$ cat config.mk
export PLATFORM = asap7
export DESIGN_NAME = pipeline_hazard_ctrl
export DESIGN_NICKNAME = d
export VERILOG_FILES = /design/src/rtl/pipeline_hazard_ctrl_pkg.sv /design/src/rtl/pipeline_hazard_ctrl_hazard_detect.sv /design/src/rtl/pipeline_hazard_ctrl.sv
export SDC_FILE = /design/constraint.sdc
export NUM_CORES = 1
export LEC_CHECK = 0
export ABC_AREA = 1
export ABC_CLOCK_PERIOD_IN_PS = 1280
export BUFFER_PORTS_ARGS = -buffer_cell BUFx2_ASAP7_75t_R
export CORE_AREA = 3 3 12.5 12.7
export CORNER = WC
export CTS_BUF_LIST = BUFx8_ASAP7_75t_R
export DETAILED_ROUTE_END_ITERATION = 10
export DIE_AREA = 0 0 15.5 15.7
export PLACE_DENSITY = 0.93
export SYNTH_ARGS = -nofsm -noshare
export SYNTH_HDL_FRONTEND = slang
export SYNTH_SLANG_ARGS = --single-unit
$ cat constraint.sdc
# times in ps, capacitances in fF
create_clock -name clk -period 1280 [get_ports clk]
set_input_delay 256 -clock clk [delete_from_list [all_inputs] [get_ports clk]]
set_output_delay 256 -clock clk [all_outputs]
set_load 1 [all_outputs]
$ cat src/rtl/pipeline_hazard_ctrl_pkg.sv
// Shared decode constants, FSM encoding and wait limit
// for the pipeline hazard controller.
package pipeline_hazard_ctrl_pkg;

    localparam logic [5:0] OP_RTYPE = 6'h00;
    localparam logic [5:0] OP_J     = 6'h02;
    localparam logic [5:0] OP_JAL   = 6'h03;
    localparam logic [5:0] OP_BEQ   = 6'h04;
    localparam logic [5:0] OP_BNE   = 6'h05;
    localparam logic [5:0] OP_LUI   = 6'h0f;
    localparam logic [5:0] OP_LW    = 6'h23;
    localparam logic [5:0] OP_SW    = 6'h2b;

    localparam logic [5:0] FUNCT_SLL  = 6'h00;
    localparam logic [5:0] FUNCT_SRL  = 6'h02;
    localparam logic [5:0] FUNCT_SRA  = 6'h03;
    localparam logic [5:0] FUNCT_JR   = 6'h08;
    localparam logic [5:0] FUNCT_JALR = 6'h09;

    localparam int WAIT_LIMIT = 15;

    typedef enum logic [1:0] {
        ST_RUN      = 2'd0,
        ST_JR_WAIT  = 2'd1,
        ST_MEM_WAIT = 2'd2
    } state_t;

endpackage

$ cat src/rtl/pipeline_hazard_ctrl_hazard_detect.sv
// Combinational operand-usage decode and data-hazard detection
// for the instruction sitting in ID.
module hazard_detect
    import pipeline_hazard_ctrl_pkg::*;
(
    input  logic [5:0] id_opcode,
    input  logic [5:0] id_funct,
    input  logic [4:0] id_rs,
    input  logic [4:0] id_rt,
    input  logic       ex_mem_read,
    input  logic       ex_reg_write,
    input  logic [4:0] ex_wr,
    input  logic       mem_mem_read,
    input  logic [4:0] mem_wr,
    output logic       uses_rs,
    output logic       uses_rt,
    output logic       load_use,
    output logic       jr_stall1,
    output logic       jr_stall2,
    output logic       jump
);

    logic shift_imm;
    logic is_jr;
    logic ex_hits_rs;
    logic ex_hits_rt;
    logic mem_hits_rs;

    always_comb begin
        shift_imm = (id_opcode == OP_RTYPE)
                 && (id_funct == FUNCT_SLL
                  || id_funct == FUNCT_SRL
                  || id_funct == FUNCT_SRA);
        is_jr = (id_opcode == OP_RTYPE)
             && (id_funct == FUNCT_JR || id_funct == FUNCT_JALR);

        uses_rs = !(id_opcode == OP_J
                 || id_opcode == OP_JAL
                 || id_opcode == OP_LUI
                 || shift_imm);
        uses_rt = id_opcode == OP_RTYPE
               || id_opcode == OP_BEQ
               || id_opcode == OP_BNE
               || id_opcode == OP_SW;

        // $0 is hardwired, so a match on it is never a dependency
        ex_hits_rs  = (ex_wr != 5'd0) && (ex_wr == id_rs);
        ex_hits_rt  = (ex_wr != 5'd0) && (ex_wr == id_rt);
        mem_hits_rs = (mem_wr != 5'd0) && (mem_wr == id_rs);

        load_use = ex_mem_read
                && ((uses_rs && ex_hits_rs) || (uses_rt && ex_hits_rt));

        jr_stall2 = is_jr && ex_mem_read && ex_hits_rs;
        jr_stall1 = is_jr
                 && ((ex_reg_write && !ex_mem_read && ex_hits_rs)
                  || (mem_mem_read && mem_hits_rs));

        jump = id_opcode == OP_J || id_opcode == OP_JAL || is_jr;
    end

endmodule

$ cat src/rtl/pipeline_hazard_ctrl.sv
// Pipeline hazard controller: freeze on memory wait, branch flush,
// load-use / jr stalls, jump flush, plus stall and flush counters.
module pipeline_hazard_ctrl #(
    parameter int WAIT_LIMIT = pipeline_hazard_ctrl_pkg::WAIT_LIMIT,
    parameter int CNT_W      = 16
) (
    input  logic             clk,
    input  logic             reset,
    input  logic [5:0]       id_opcode,
    input  logic [5:0]       id_funct,
    input  logic [4:0]       id_rs,
    input  logic [4:0]       id_rt,
    input  logic             ex_mem_read,
    input  logic             ex_reg_write,
    input  logic [4:0]       ex_wr,
    input  logic             mem_mem_read,
    input  logic [4:0]       mem_wr,
    input  logic             ex_branch_taken,
    input  logic             mem_req,
    input  logic             mem_ready,
    output logic             pc_write,
    output logic             if_id_write,
    output logic             id_ex_write,
    output logic             ex_mem_write,
    output logic             if_id_flush,
    output logic             id_ex_flush,
    output logic             mem_wb_flush,
    output logic             mem_timeout,
    output logic [CNT_W-1:0] stall_cnt,
    output logic [CNT_W-1:0] flush_cnt
);

    import pipeline_hazard_ctrl_pkg::*;

    localparam int WCW = $clog2(WAIT_LIMIT + 2);
    localparam logic [WCW-1:0] LIMIT = WCW'(WAIT_LIMIT);

    state_t         state;
    state_t         state_nx;
    state_t         ret;
    state_t         ret_nx;
    logic [WCW-1:0] wcnt;
    logic [WCW-1:0] wcnt_nx;
    logic           tmo_nx;

    logic uses_rs;
    logic uses_rt;
    logic load_use;
    logic jr_stall1;
    logic jr_stall2;
    logic jump;
    logic freeze;
    logic resume_jr;
    logic stall_req;

    hazard_detect u_hazard_detect (
        .id_opcode    (id_opcode),
        .id_funct     (id_funct),
        .id_rs        (id_rs),
        .id_rt        (id_rt),
        .ex_mem_read  (ex_mem_read),
        .ex_reg_write (ex_reg_write),
        .ex_wr        (ex_wr),
        .mem_mem_read (mem_mem_read),
        .mem_wr       (mem_wr),
        .uses_rs      (uses_rs),
        .uses_rt      (uses_rt),
        .load_use     (load_use),
        .jr_stall1    (jr_stall1),
        .jr_stall2    (jr_stall2),
        .jump         (jump)
    );

    always_comb begin
        freeze = (mem_req && !mem_ready)
              || (state == ST_MEM_WAIT && !mem_ready);
        // on the release cycle, behave as the state we are returning to
        resume_jr = (state == ST_MEM_WAIT) ? (ret == ST_JR_WAIT)
                                           : (state == ST_JR_WAIT);
        stall_req = load_use || jr_stall1 || jr_stall2;
    end

    always_comb begin
        pc_write     = 1'b1;
        if_id_write  = 1'b1;
        id_ex_write  = 1'b1;
        ex_mem_write = 1'b1;
        if_id_flush  = 1'b0;
        id_ex_flush  = 1'b0;
        mem_wb_flush = 1'b0;
        state_nx     = state;
        ret_nx       = ret;
        wcnt_nx      = wcnt;
        tmo_nx       = mem_timeout;

        if (reset) begin
            pc_write     = 1'b0;
            if_id_flush  = 1'b1;
            id_ex_flush  = 1'b1;
            mem_wb_flush = 1'b1;
        end else if (freeze) begin
            pc_write     = 1'b0;
            if_id_write  = 1'b0;
            id_ex_write  = 1'b0;
            ex_mem_write = 1'b0;
            mem_wb_flush = 1'b1;
            if (state != ST_MEM_WAIT) begin
                state_nx = ST_MEM_WAIT;
                ret_nx   = state;
                wcnt_nx  = WCW'(1);
            end else if (wcnt >= LIMIT) begin
                state_nx = ret;
                wcnt_nx  = '0;
                tmo_nx   = 1'b1;
            end else begin
                wcnt_nx = wcnt + WCW'(1);
            end
        end else begin
            if (state == ST_MEM_WAIT) begin
                state_nx = ret;
                wcnt_nx  = '0;
            end
            // EX holds a bubble during the jr wait, so branches are moot
            if (resume_jr) begin
                pc_write    = 1'b0;
                if_id_write = 1'b0;
                id_ex_flush = 1'b1;
                if (state == ST_JR_WAIT) state_nx = ST_RUN;
            end else if (ex_branch_taken) begin
                if_id_flush = 1'b1;
                id_ex_flush = 1'b1;
            end else if (stall_req) begin
                pc_write    = 1'b0;
                if_id_write = 1'b0;
                id_ex_flush = 1'b1;
                if (jr_stall2 && state == ST_RUN) state_nx = ST_JR_WAIT;
            end else if (jump) begin
                if_id_flush = 1'b1;
            end
        end
    end

    always_ff @(posedge clk) begin
        if (reset) begin
            state       <= ST_RUN;
            ret         <= ST_RUN;
            wcnt        <= '0;
            mem_timeout <= 1'b0;
            stall_cnt   <= '0;
            flush_cnt   <= '0;
        end else begin
            state       <= state_nx;
            ret         <= ret_nx;
            wcnt        <= wcnt_nx;
            mem_timeout <= tmo_nx;
            if (!pc_write && stall_cnt != '1)
                stall_cnt <= stall_cnt + CNT_W'(1);
            if (if_id_flush && flush_cnt != '1)
                flush_cnt <= flush_cnt + CNT_W'(1);
        end
    end

    a_lu_src: assert property (@(posedge clk) disable iff (reset)
        load_use |-> (uses_rs || uses_rt));

endmodule

=== After elaboration in Yosys (flattened, before gate mapping) ===
Cells that the tools add are included.
Widths: inputs -> output; s select.

* Word-level logic and storage cells: 112
* Register bits after elaboration: 42
* Input bits: 40
* Output and inout port bits: 40

* Order comparisons: 1
* Reduce and logical (&&, ||, !) cells: 46
* Eq/ne operators: 20
* Add/sub/neg operators: 3
* Bitwise gates (word level): 1
* Multiplexer cells: 35

{| class="wikitable"
|+ Operator list
! operator !! number
|-
| $add 16x1->16 const B || 2
|-
| $ne 16x16->1 const B || 2
|-
| $eq 6x2->1 const B || 4
|-
| $mux 1 || 22
|-
| $mux 5 || 4
|-
| $logic_and 1x1->1 || 19
|-
| $eq 6x4->1 const B || 3
|-
| $mux 2 || 9
|-
| $eq 5x5->1 || 3
|-
| $logic_or 1x1->1 || 15
|-
| $eq 6x3->1 const B || 2
|-
| $logic_not 6->1 || 2
|-
| $reduce_bool 5->1 || 2
|-
| $eq 6x6->1 const B || 1
|-
| $add 5x1->5 const B || 1
|-
| $ge 5x4->1 const B || 1
|-
| $eq 2x1->1 const B || 2
|-
| $logic_not 1->1 || 4
|-
| $ne 3x1->1 const B || 1
|-
| $reduce_and 3->1 || 1
|-
| $eq 2x2->1 const B || 1
|-
| $logic_not 2->1 || 1
|-
| $ne 2x2->1 const B || 1
|-
| $reduce_and 2->1 || 1
|-
| 2 further kinds || 2
|}

=== Longest topological paths before layout ===
Gate-level depths: netlist of run 1.

* Depth after elaboration: 18
* Gate-level depth with buffers: 15

=== Modules after synthesis ===
Synthesis of run 1 repeated with hierarchy kept, for this count alone.

* Cell total of the unflattened synthesis: 413
* Area, all modules: 48.187 um2

{| class="wikitable"
|+ Modules (own cells, without submodules)
! module !! sequential area each (um2) !! area an instance (um2) !! cells each !! times used
|-
| pipeline_hazard_ctrl || 11.956 || 39.847 || 339 || 1
|-
| hazard_detect || 0.000 || 8.340 || 74 || 1
|}

=== Least setup slack after synthesis of run 1 ===
No wires, ideal clock.

* Path type: input to output
* From: input id_opcode[1]
* To: output if_id_flush
* Setup slack: 457.8 ps
* Data arrival time: 566.2 ps
* Cell stages on the path: 13
* Cell sequence: BUFx6f -> NAND2x2 -> NOR2x1 -> NAND2x1 -> NAND2x1 -> NOR2x1 -> NAND2x1 -> AOI21x1 -> OAI21x1 -> NAND2x2 -> AOI21x1 -> BUFx10 -> BUFx12f

* Cells in the longest elaborated chain, start to end: 15

{| class="wikitable"
|+ Ends and longest elaborated chain
! what !! line !! RTL
|-
| from (decl) || pipeline_hazard_ctrl.sv:9 || <nowiki>input logic [5:0] id_opcode,</nowiki>
|-
| $eq 6x2->1 (on tied branches) || pipeline_hazard_ctrl_hazard_detect.sv:37, pipeline_hazard_ctrl_hazard_detect.sv:59, pipeline_hazard_ctrl_hazard_detect.sv:38 ||
|-
| $logic_or 1x1->1 || pipeline_hazard_ctrl_hazard_detect.sv:38, pipeline_hazard_ctrl_hazard_detect.sv:59 ||
|-
| $logic_or 1x1->1 || pipeline_hazard_ctrl_hazard_detect.sv:39 || <nowiki>|| id_opcode == OP_LUI</nowiki>
|-
| $logic_or 1x1->1 || pipeline_hazard_ctrl_hazard_detect.sv:40 || <nowiki>|| shift_imm);</nowiki>
|-
| $logic_not 1->1 || pipeline_hazard_ctrl_hazard_detect.sv:37 || <nowiki>uses_rs = !(id_opcode == OP_J</nowiki>
|-
| $logic_and 1x1->1 || pipeline_hazard_ctrl_hazard_detect.sv:52 || <nowiki>&& ((uses_rs && ex_hits_rs) || (uses_rt && ex_hits_rt));</nowiki>
|-
| $logic_or 1x1->1 || pipeline_hazard_ctrl_hazard_detect.sv:52 ||
|-
| $logic_and 1x1->1 || pipeline_hazard_ctrl_hazard_detect.sv:52 ||
|-
| $logic_or 1x1->1 (2 in series) || pipeline_hazard_ctrl.sv:80 || <nowiki>stall_req = load_use || jr_stall1 || jr_stall2;</nowiki>
|-
| $mux 1 * || pipeline_hazard_ctrl.sv:132 || <nowiki>end else if (stall_req) begin</nowiki>
|-
| $mux 1 * || pipeline_hazard_ctrl.sv:129 || <nowiki>end else if (ex_branch_taken) begin</nowiki>
|-
| $mux 1 * || pipeline_hazard_ctrl.sv:124 || <nowiki>if (resume_jr) begin</nowiki>
|-
| $mux 1 * || pipeline_hazard_ctrl.sv:101 || <nowiki>end else if (freeze) begin</nowiki>
|-
| $mux 1 * || pipeline_hazard_ctrl.sv:96 || <nowiki>if (reset) begin</nowiki>
|-
| to (decl) || pipeline_hazard_ctrl.sv:25 || <nowiki>output logic if_id_flush,</nowiki>
|}

Every way passes the cells marked *; elsewhere a longest branch is shown, timed or not.

=== Worst setup path in the final report of run 1 ===
* From: input ex_wr[3]
* To: output pc_write

* Cells in the longest elaborated chain, start to end: 12

{| class="wikitable"
|+ Ends and longest elaborated chain
! what !! line !! RTL
|-
| from (decl) || pipeline_hazard_ctrl.sv:15 || <nowiki>input logic [4:0] ex_wr,</nowiki>
|-
| $eq 5x5->1, or another cell as far along || pipeline_hazard_ctrl_hazard_detect.sv:47 || <nowiki>ex_hits_rs = (ex_wr != 5'd0) && (ex_wr == id_rs);</nowiki>
|-
| $logic_and 1x1->1 (on tied branches) || pipeline_hazard_ctrl_hazard_detect.sv:47, pipeline_hazard_ctrl_hazard_detect.sv:48 ||
|-
| $logic_and 1x1->1 (on tied branches) || pipeline_hazard_ctrl_hazard_detect.sv:52, pipeline_hazard_ctrl_hazard_detect.sv:56 ||
|-
| $logic_or 1x1->1 (on tied branches) || pipeline_hazard_ctrl_hazard_detect.sv:52, pipeline_hazard_ctrl_hazard_detect.sv:57 ||
|-
| $logic_and 1x1->1 (on tied branches) || pipeline_hazard_ctrl_hazard_detect.sv:52, pipeline_hazard_ctrl_hazard_detect.sv:56 ||
|-
| $logic_or 1x1->1 || pipeline_hazard_ctrl.sv:80 ||
|-
| $logic_or 1x1->1 * || pipeline_hazard_ctrl.sv:80 ||
|-
| $mux 1 * || pipeline_hazard_ctrl.sv:132 ||
|-
| $mux 1 * || pipeline_hazard_ctrl.sv:129 ||
|-
| $mux 1 * || pipeline_hazard_ctrl.sv:124 ||
|-
| $mux 1 * || pipeline_hazard_ctrl.sv:101 ||
|-
| $mux 1 * || pipeline_hazard_ctrl.sv:96 ||
|-
| to (decl) || pipeline_hazard_ctrl.sv:21 || <nowiki>output logic pc_write,</nowiki>
|}

Marked as above.

==> flow_metrics.tcl, run 1 <==
set metrics [dict create \
    nFillCells 450 \
    rsz0062_at_grt "false" \
    worstSetupPathType "in2out" \
    hold_viol_final 0 \
    mostFrequentLayoutCell "BUFx2" \
    ir_drop_uv 614 \
    drc 0 \
    clock-sinks 41 \
    worstPathRequired_ps 1024 \
    cp_cell_sequence "BUFx2 -> XNOR2x2 -> NAND2x1 -> NOR2x1 -> NAND2x1 -> NOR2x1 -> OAI21x1 -> NAND2x1 -> AOI21x1 -> NAND2x1 -> INVx1 -> BUFx2" \
    overflow 0 \
    viasPerCell 6.19 \
    ff_latch_area_sq_um 12.0 \
    start_kind "input port" \
    worstSetupEndpointType "output port" \
    hold_buffers 0 \
    synth_cell_types 34 \
    cap_violations 0 \
    drv_slew 0 \
    wl_per_cell_um 1.83 \
    vias 3523 \
    grt_use_total_pct 5.19 \
    numPortBuffers 79 \
    num_io_pins 80 \
    cts_tree "done" \
    post-route-period-util_pct 69.0 \
    worstPathMaxFanout 5 \
    cts_made_buffers 5 \
    mostFrequentLayoutCells "BUFx2, INVx1, NAND2x1, NOR2x1, DFFHQNx1" \
    avgSynthCellArea_sq_um 0.123 \
    gp_congestion 0.554 \
    drtIter0Drc 54 \
    fin_ws_ps 396 \
    dpl_worst_slack_ps 395 \
    dp_hpwl_um 905 \
    die_w_um 15.5 \
    area_delta_synth_final_pct 13.1 \
    hold_class "reg2reg" \
    grt_pass1_vias 3523 \
    ys_warn_count 1 \
    tightest_slew_ps 280 \
    instances_no_fill 569 \
    fmax_mhz 1130 \
    whs_ps 79.0 \
    multi_input_area_sq_um 35.3 \
    grt_max_degree 28 \
    postCtsSetupRepairBufs 0 \
    post_cts_resized 0 \
    period_needed_ps 884 \
    firstDrtPassIters 3 \
    ys_seq_elements 41 \
    syn-cell-area_sq_um 52.7 \
    p_int_w 0.0000496 \
    cts_root_buffer "BUFx8" \
    drive_gt1_share_pct 37.5 \
    clkPwrFrac_pct 29.7 \
    fp-row-count 35 \
    setup_viol 0 \
    finClkSkew_ps 3.98 \
    setup_tns_ps 0 \
    cts_max_path_buffers 2 \
    n_antenna_cell 0 \
    cp.arrival_ps 628 \
    p_seq_share_pct 44.5 \
    hold_start "mem_timeout" \
    maxSlewHeadroom_pct 12.5 \
    dieHeight_um 15.7 \
    p_sw_w 0.0000219 \
    drtAntennaViolNets 0 \
    p_comb_share_pct 25.8 \
    cp_slowest_cell "XNOR2x2" \
    synth_nets 467 \
    dieArea_sq_um 243 \
    start_util_pct 59.0 \
    grt_pass1_wl_mm 1.68 \
    yosysSeqAreaShare_pct 22.7 \
    worstSkewPairLatency_ps 69 \
    rr_startpoint "stall_cnt[0]" \
    power_density_nw_per_um2 1210 \
    outcome "finished, final reports clean" \
    cpPeakStageDelay_ps 63 \
    placed_cells 561 \
    htree_levels 2 \
    core_sq_um 89.3 \
    clk_pin_slew_ps 24 \
    p_leak_nw 705 \
    cp-startpoint "ex_wr[3]" \
    crit_top_cell "NAND2x1" \
    synthCells 427 \
    drt_wl_total_mm 1.04 \
    p_sw_share_pct 30.4 \
    layout.nets 538 \
]
## power groups by stage
| stage | combinational (W) | clock [W] | sequential (W) |
|---|---|---|---|
| after global placement | 0.0000185 | 0 | 0.0000331 |
| after global routing | 0.0000197 | 0.0000227 | 0.0000322 |
| after floorplan | 0.0000153 | 0 | 0.0000330 |
| after CTS | 0.0000188 | 0.0000218 | 0.0000321 |
| final | 0.0000186 | 0.0000215 | 0.0000321 |
| after detailed placement | 0.0000187 | 0 | 0.0000331 |
## metal layers
metal	routed length, um	part of all wire (%)	vias to the layer above	GRT usage, %
M2	330	32	1844	8.99
M4	152	15	45	3.77
M3	498	48	159	10.5
M5	62	5.9	0	2.13
M6	0	0	0	0
M7	0	0	-	0
M1	-	-	1475	-
## registers in the layout, indices dropped and copies added (netlist names)
signal / cells
state: 2
wcnt: 4
flush_cnt: 16
stall_cnt: 16
ret: 2
mem_timeout: 1
## path summary, 6_finish.rpt
| path | depth (start not counted) | endpoint | slack [ps] |
|---|---|---|---|
| worst max-delay path | 12 | pc_write | 396 |
| worst min-delay path | 1 | mem_timeout | 79 |
| worst max register to register | 11 | stall_cnt[4] | 706 |
| worst min register to register | 1 | mem_timeout | 79 |
## critical path, delay by kind of cell
family / cells / cell delay [ps]
AO/OA/AOI/OAI: 2 / 50
AND/OR/NAND/NOR: 6 / 171
buffers and inverters: 3 / 86
XOR/XNOR: 1 / 63
## synthesized netlist by cell type
cell type / instances / share of area (%)
OR3x1: 5 / 0.83
NAND2x2: 6 / 1.7
INVx2: 6 / 0.66
INVx1: 62 / 5.1
OA211x2: 5 / 1.1
BUFx10: 1 / 0.39
OR2x2: 7 / 1.2
AND4x2: 1 / 0.22
XOR2x2: 26 / 7.9
NOR2x2: 12 / 3.3
AO21x1: 7 / 1.2
NAND3x2: 3 / 1.7
NAND3x1: 24 / 7.3
NOR3x2: 2 / 1.1
DFFHQNx1: 41 / 23
AND5x1: 1 / 0.22
INVx5: 1 / 0.19
BUFx6f: 5 / 1.4
BUFx12f: 2 / 1.0
AO22x1: 1 / 0.25
AOI21x1: 35 / 7.7
AO31x2: 1 / 0.44
OAI21x1: 29 / 6.4
AND4x1: 2 / 0.39
XNOR2x1: 1 / 0.33
OA21x2: 7 / 1.4
NOR3x1: 5 / 1.5
AND3x1: 8 / 1.3
XNOR2x2: 10 / 3.0
NAND2x1: 46 / 7.6
BUFx2: 11 / 1.5
NOR2x1: 45 / 7.5
INVx3: 1 / 0.14
AND2x2: 8 / 1.3
## layout make-up
| cell class | count | area share (%) |
|---|---|---|
| Tap cell | 70 | 3.42 |
| Multi-Input combinational cell | 297 | 59.1 |
| Timing Repair Buffer | 83 | 10.1 |
| Inverter | 70 | 5.43 |
| Sequential cell | 41 | 20.0 |
| Clock buffer | 5 | 1.47 |
| Clock inverter | 3 | 0.342 |
## per-stage QoR
step	power (W)	instance area [sq um]	util, %
2_1_floorplan	0.0000484	52.7	-
3_3_place_gp	0.0000516	58.6	65.6
3_5_place_dp	0.0000519	58.6	65.6
4_1_cts	0.0000727	59.6	66.8
5_1_grt	0.0000746	59.6	66.8
6_report	0.0000722	59.6	66.8
## kinds of logic after synthesis
group           count (synthesis)  synth area share (%)
flops                          41                  22.7
xor+xnor                       37                  11.3
compound gates                 85                  18.5
buf+inv                        89                  10.4
simple gates                  175                  37.1
(Power assumes the default switching activity.)
==> inputs of run 2 (changes only) <==
ABC_CLOCK_PERIOD_IN_PS = 744   (was 1280)
CORE_AREA = 3 3 13.2 13.4   (was 3 3 12.5 12.7)
DIE_AREA = 0 0 16.2 16.4   (was 0 0 15.5 15.7)
PLACE_DENSITY = 0.87   (was 0.93)
clock period = 744 ps   (was 1280 ps; I/O delays follow)
==> flow_metrics.tcl, run 2 (synthesized netlist as in run 1, its figures left out) <==
set metrics [dict create \
    period_needed_ps 635 \
    overflow 0 \
    whs_ps 78.5 \
    worstSetupPathType "reg2out" \
    start_kind "flop" \
    m3WireLength_um 486 \
    power_w 0.000123 \
    p_comb_share_pct 26.0 \
    reg.largest.list "flush_cnt (16), stall_cnt (16), wcnt (4)" \
    postCtsSetupRepairBufs 0 \
    post-route-period-util_pct 85.4 \
    die_w_um 16.2 \
    setup_tns_ps 0 \
    start_util_pct 52.0 \
    multi_input_area_sq_um 35.3 \
    power_density_nw_per_um2 2050 \
    drt_wl_total_mm 1.05 \
    wl_m4_um 164 \
    tightest_slew_ps 280 \
    viasPerCell 6.10 \
    n_antenna_cell 0 \
    dieArea_sq_um 266 \
    ir_drop_uv 1140 \
    worstPathRequired_ps 595 \
    vias 3510 \
    p_sw_share_pct 30.1 \
    p_seq_share_pct 45.0 \
    clkPwrFrac_pct 29.0 \
    worstSkewPairLatency_ps 68 \
    finClkSkew_ps 3.13 \
    layout.nets 540 \
    cts_root_buffer "BUFx8" \
    worstPathMaxFanout 5 \
    cts_made_buffers 5 \
    clock-sinks 41 \
    drive_gt1_share_pct 37.1 \
    maxSlewHeadroom_pct 12.6 \
    firstDrtPassIters 4 \
    grt_use_total_pct 4.78 \
    drc 0 \
    utilization_pct 59.0 \
    ff_latch_area_sq_um 12.0 \
    gp_congestion 0.538 \
    hold_class "reg2reg" \
    cap_violations 0 \
    clk_pin_slew_ps 23 \
    numPortBuffers 79 \
    drtIter0Drc 33 \
    grt_pass1_vias 3422 \
    dpl_worst_slack_ps 105 \
    outcome "finished, final reports clean" \
    p_leak_nw 706 \
    rsz0062_at_grt "false" \
    core_sq_um 101 \
    htree_levels 2 \
    dp_hpwl_um 904 \
    drtAntennaViolNets 0 \
    nFillCells 508 \
    fin_ws_ps 109 \
    grt_pass1_wl_mm 1.67 \
    p_int_w 0.0000850 \
    cts_tree "done" \
    hold_buffers 0 \
    worstSetupEndpointType "output port" \
    num_io_pins 80 \
    area_delta_synth_final_pct 13.5 \
    mostFrequentLayoutCell "BUFx2" \
    post_cts_resized 0 \
    hold_viol_final 0 \
    drv_slew 0 \
    wl_per_cell_um 1.82 \
    wl_m2_um 344 \
    setup_viol 0 \
    cts_max_path_buffers 2 \
    p_sw_w 0.0000369 \
    fmax_mhz 1570 \
    cp.arrival_ps 487 \
    grt_max_degree 28 \
    dieHeight_um 16.4 \
    mostFrequentLayoutCells "BUFx2, INVx1, NAND2x1, NOR2x1, DFFHQNx1" \
    fp-row-count 37 \
]
-- run 2: through the flow --
step / area [sq um] / cells
after floorplan: 52.7 / 427
after global placement: 58.8 / 567
after detailed placement: 58.8 / 567
after CTS: 59.8 / 575
after global routing: 59.8 / 575
final: 59.8 / 575
-- run 2: worst paths after layout --
path                              startpoint           end  slack (ps)  depth (start not counted)
worst max-delay path                state[1]      pc_write         109                         10
worst min-delay path             mem_timeout   mem_timeout          78                          1
worst min register to register   mem_timeout   mem_timeout          78                          1
worst max register to register  stall_cnt[0]  stall_cnt[8]         198                         11
-- run 2: per-layer routing --
metal	vias up	track usage, %	part of all wire (%)
M1	1478	-	-
M2	1828	8.75	33
M3	169	9.28	46
M4	35	3.65	16
M5	0	1.79	5.1
M6	0	0	0
M7	-	0	0
-- run 2: layout make-up --
type	count	area share [%]
multi-input cells	297	58.9
flip-flops and latches	41	20.0
repair buffers	85	10.4
inverters	70	5.41
well taps	74	3.61
clock buffers	5	1.46
clock inverters	3	0.219
-- run 2: critical path, cell delays in order, from the launching register on --
cell and delay (ps):
DFFHQNx1 106, INVx3 30, AND3x1 57, NOR2x1 38, INVx1 32, NOR2x1 34
INVx1 23, AOI21x1 21, NAND2x1 25, INVx1 17, BUFx2 33
-- run 2: power groups by stage --
stage | combinational (W) | sequential (W) | clock [W]
floorplan | 0.0000260 | 0.0000568 | 0
global placement | 0.0000317 | 0.0000569 | 0
detailed placement | 0.0000322 | 0.0000569 | 0
CTS | 0.0000322 | 0.0000552 | 0.0000358
global route | 0.0000337 | 0.0000553 | 0.0000373
finish | 0.0000319 | 0.0000552 | 0.0000356
==> inputs of run 3 (changes only) <==
BUFFER_PORTS_ARGS = -buffer_cell BUFx4_ASAP7_75t_R   (was -buffer_cell BUFx2_ASAP7_75t_R)
RECOVER_POWER = 25   (was not set)
==> flow_metrics.tcl, run 3 (synthesized netlist as in run 1, its figures left out) <==
set metrics [dict create \
    outcome "finished, final reports clean" \
    dieArea_sq_um 266 \
    drtIter0Drc 109 \
    postCtsSetupRepairBufs 0 \
    m3WireLength_um 495 \
    drc 0 \
    viasPerCell 6.11 \
    cts_made_buffers 5 \
    numPortBuffers 79 \
    drt_wl_total_mm 1.04 \
    worstSkewPairLatency_ps 68 \
    p_seq_share_pct 43.2 \
    worstPathMaxFanout 3 \
    setup_tns_ps 0 \
    vias 3506 \
    ir_drop_uv 1220 \
    rsz0062_at_grt "false" \
    cts_max_path_buffers 2 \
    fp-row-count 37 \
    drv_slew 0 \
    cts_root_buffer "BUFx8" \
    reg.largest.list "flush_cnt (16), stall_cnt (16), wcnt (4)" \
    n_antenna_cell 0 \
    power_density_nw_per_um2 2050 \
    grt_pass1_vias 3565 \
    maxSlewHeadroom_pct 11.5 \
    grt_use_total_pct 4.79 \
    mostFrequentLayoutCell "BUFx4" \
    overflow 0 \
    clk_pin_slew_ps 22 \
    placed_cells 567 \
    instances_no_fill 574 \
    worstSetupPathType "in2out" \
    r2r_setup_slack_ps 162 \
    p_leak_nw 796 \
    post-route-period-util_pct 87.1 \
    htree_levels 2 \
    clock-sinks 41 \
    gp_congestion 0.545 \
    clkPwrFrac_pct 29.9 \
    period_needed_ps 648 \
    drtAntennaViolNets 0 \
    cap_violations 0 \
    dieHeight_um 16.4 \
    firstDrtPassIters 3 \
    post_cts_resized 0 \
    layout.nets 540 \
    nFillCells 523 \
    setup_viol 0 \
    drive_gt1_share_pct 36.4 \
    die_w_um 16.2 \
    grt_pass1_wl_mm 1.67 \
    power_w 0.000128 \
    mostFrequentLayoutCells "BUFx4, INVx1, NAND2x1, NOR2x1, DFFHQNx1" \
    cts_tree "done" \
    tightest_slew_ps 283 \
    fmax_mhz 1540 \
    start_kind "input port" \
    grt_max_degree 24 \
    wl_per_cell_um 1.81 \
    cp.arrival_ps 499 \
    num_io_pins 80 \
    p_sw_w 0.0000362 \
    hold_buffers 0 \
    worstPathRequired_ps 595 \
    wl_m2_um 336 \
    worstSetupEndpointType "output port" \
    core_sq_um 101 \
    p_sw_share_pct 28.4 \
    p_comb_share_pct 26.9 \
    p_int_w 0.0000906 \
    area_delta_synth_final_pct 17.8 \
    wl_m4_um 160 \
    start_util_pct 52.0 \
    finClkSkew_ps 3.05 \
    dp_hpwl_um 911 \
    hold_viol_final 0 \
    hold_class "reg2reg" \
]
[run 3: layer usage]
layer	vias up	part of all wire, %	global-route usage (%)
M1	1478	-	-
M2	1852	32	8.44
M3	138	48	9.61
M4	38	15	3.82
M5	0	4.4	1.57
M6	0	0	0
M7	-	0	0
[run 3: path summary, 6_finish.rpt]
check	end	cells after the start	from
setup / recovery	pc_write	12	ex_wr[3]
hold / removal	mem_timeout	1	mem_timeout
setup reg to reg	stall_cnt[3]	11	stall_cnt[0]
hold reg to reg	mem_timeout	1	mem_timeout
[run 3: final cells by class]
| type | instances | area (sq um) | area share [%] |
|---|---|---|---|
| tap | 74 | 2.16 | 3.47 |
| clock inverter | 1 | 0.0437 | 0.0704 |
| timing repair buffer | 85 | 8.49 | 13.7 |
| sequential | 41 | 12.0 | 19.2 |
| multi-input combinational | 297 | 35.3 | 56.8 |
| inverter | 70 | 3.16 | 5.09 |
| clock buffer | 6 | 1.05 | 1.69 |
[run 3: worst max-delay path, cell delays in order]
cell and delay, ps:
BUFx4 32, XNOR2x2 59, NAND2x1 22, NOR2x1 29, NAND2x1 34, NOR2x1 26
OAI21x1 22, NAND2x1 21, AOI21x1 29, NAND2x1 22, INVx1 17, BUFx4 36
[run 3: power groups by stage]
stage / clock (W) / sequential (W) / combinational, W
finish: 0.0000381 / 0.0000552 / 0.0000343
global route: 0.0000404 / 0.0000553 / 0.0000362
CTS: 0.0000385 / 0.0000552 / 0.0000348
detailed placement: 0 / 0.0000570 / 0.0000347
global placement: 0 / 0.0000569 / 0.0000343
floorplan: 0 / 0.0000568 / 0.0000260
[run 3: through the flow]
| stage | setup WS, ps | area (sq um) | utilization (%) | hold WS (ps) |
|---|---|---|---|---|
| 2_1_floorplan | 136 | 52.7 | - | 76.3 |
| 3_3_place_gp | 105 | 61.1 | 60.3 | 78.9 |
| 3_5_place_dp | 94.5 | 61.1 | 60.3 | 80.3 |
| 4_1_cts | 94.6 | 62.2 | 61.4 | 80.6 |
| 5_1_grt | 74.0 | 62.1 | 61.3 | 82.2 |
| 6_report | 96.2 | 62.1 | 61.3 | 79.9 |
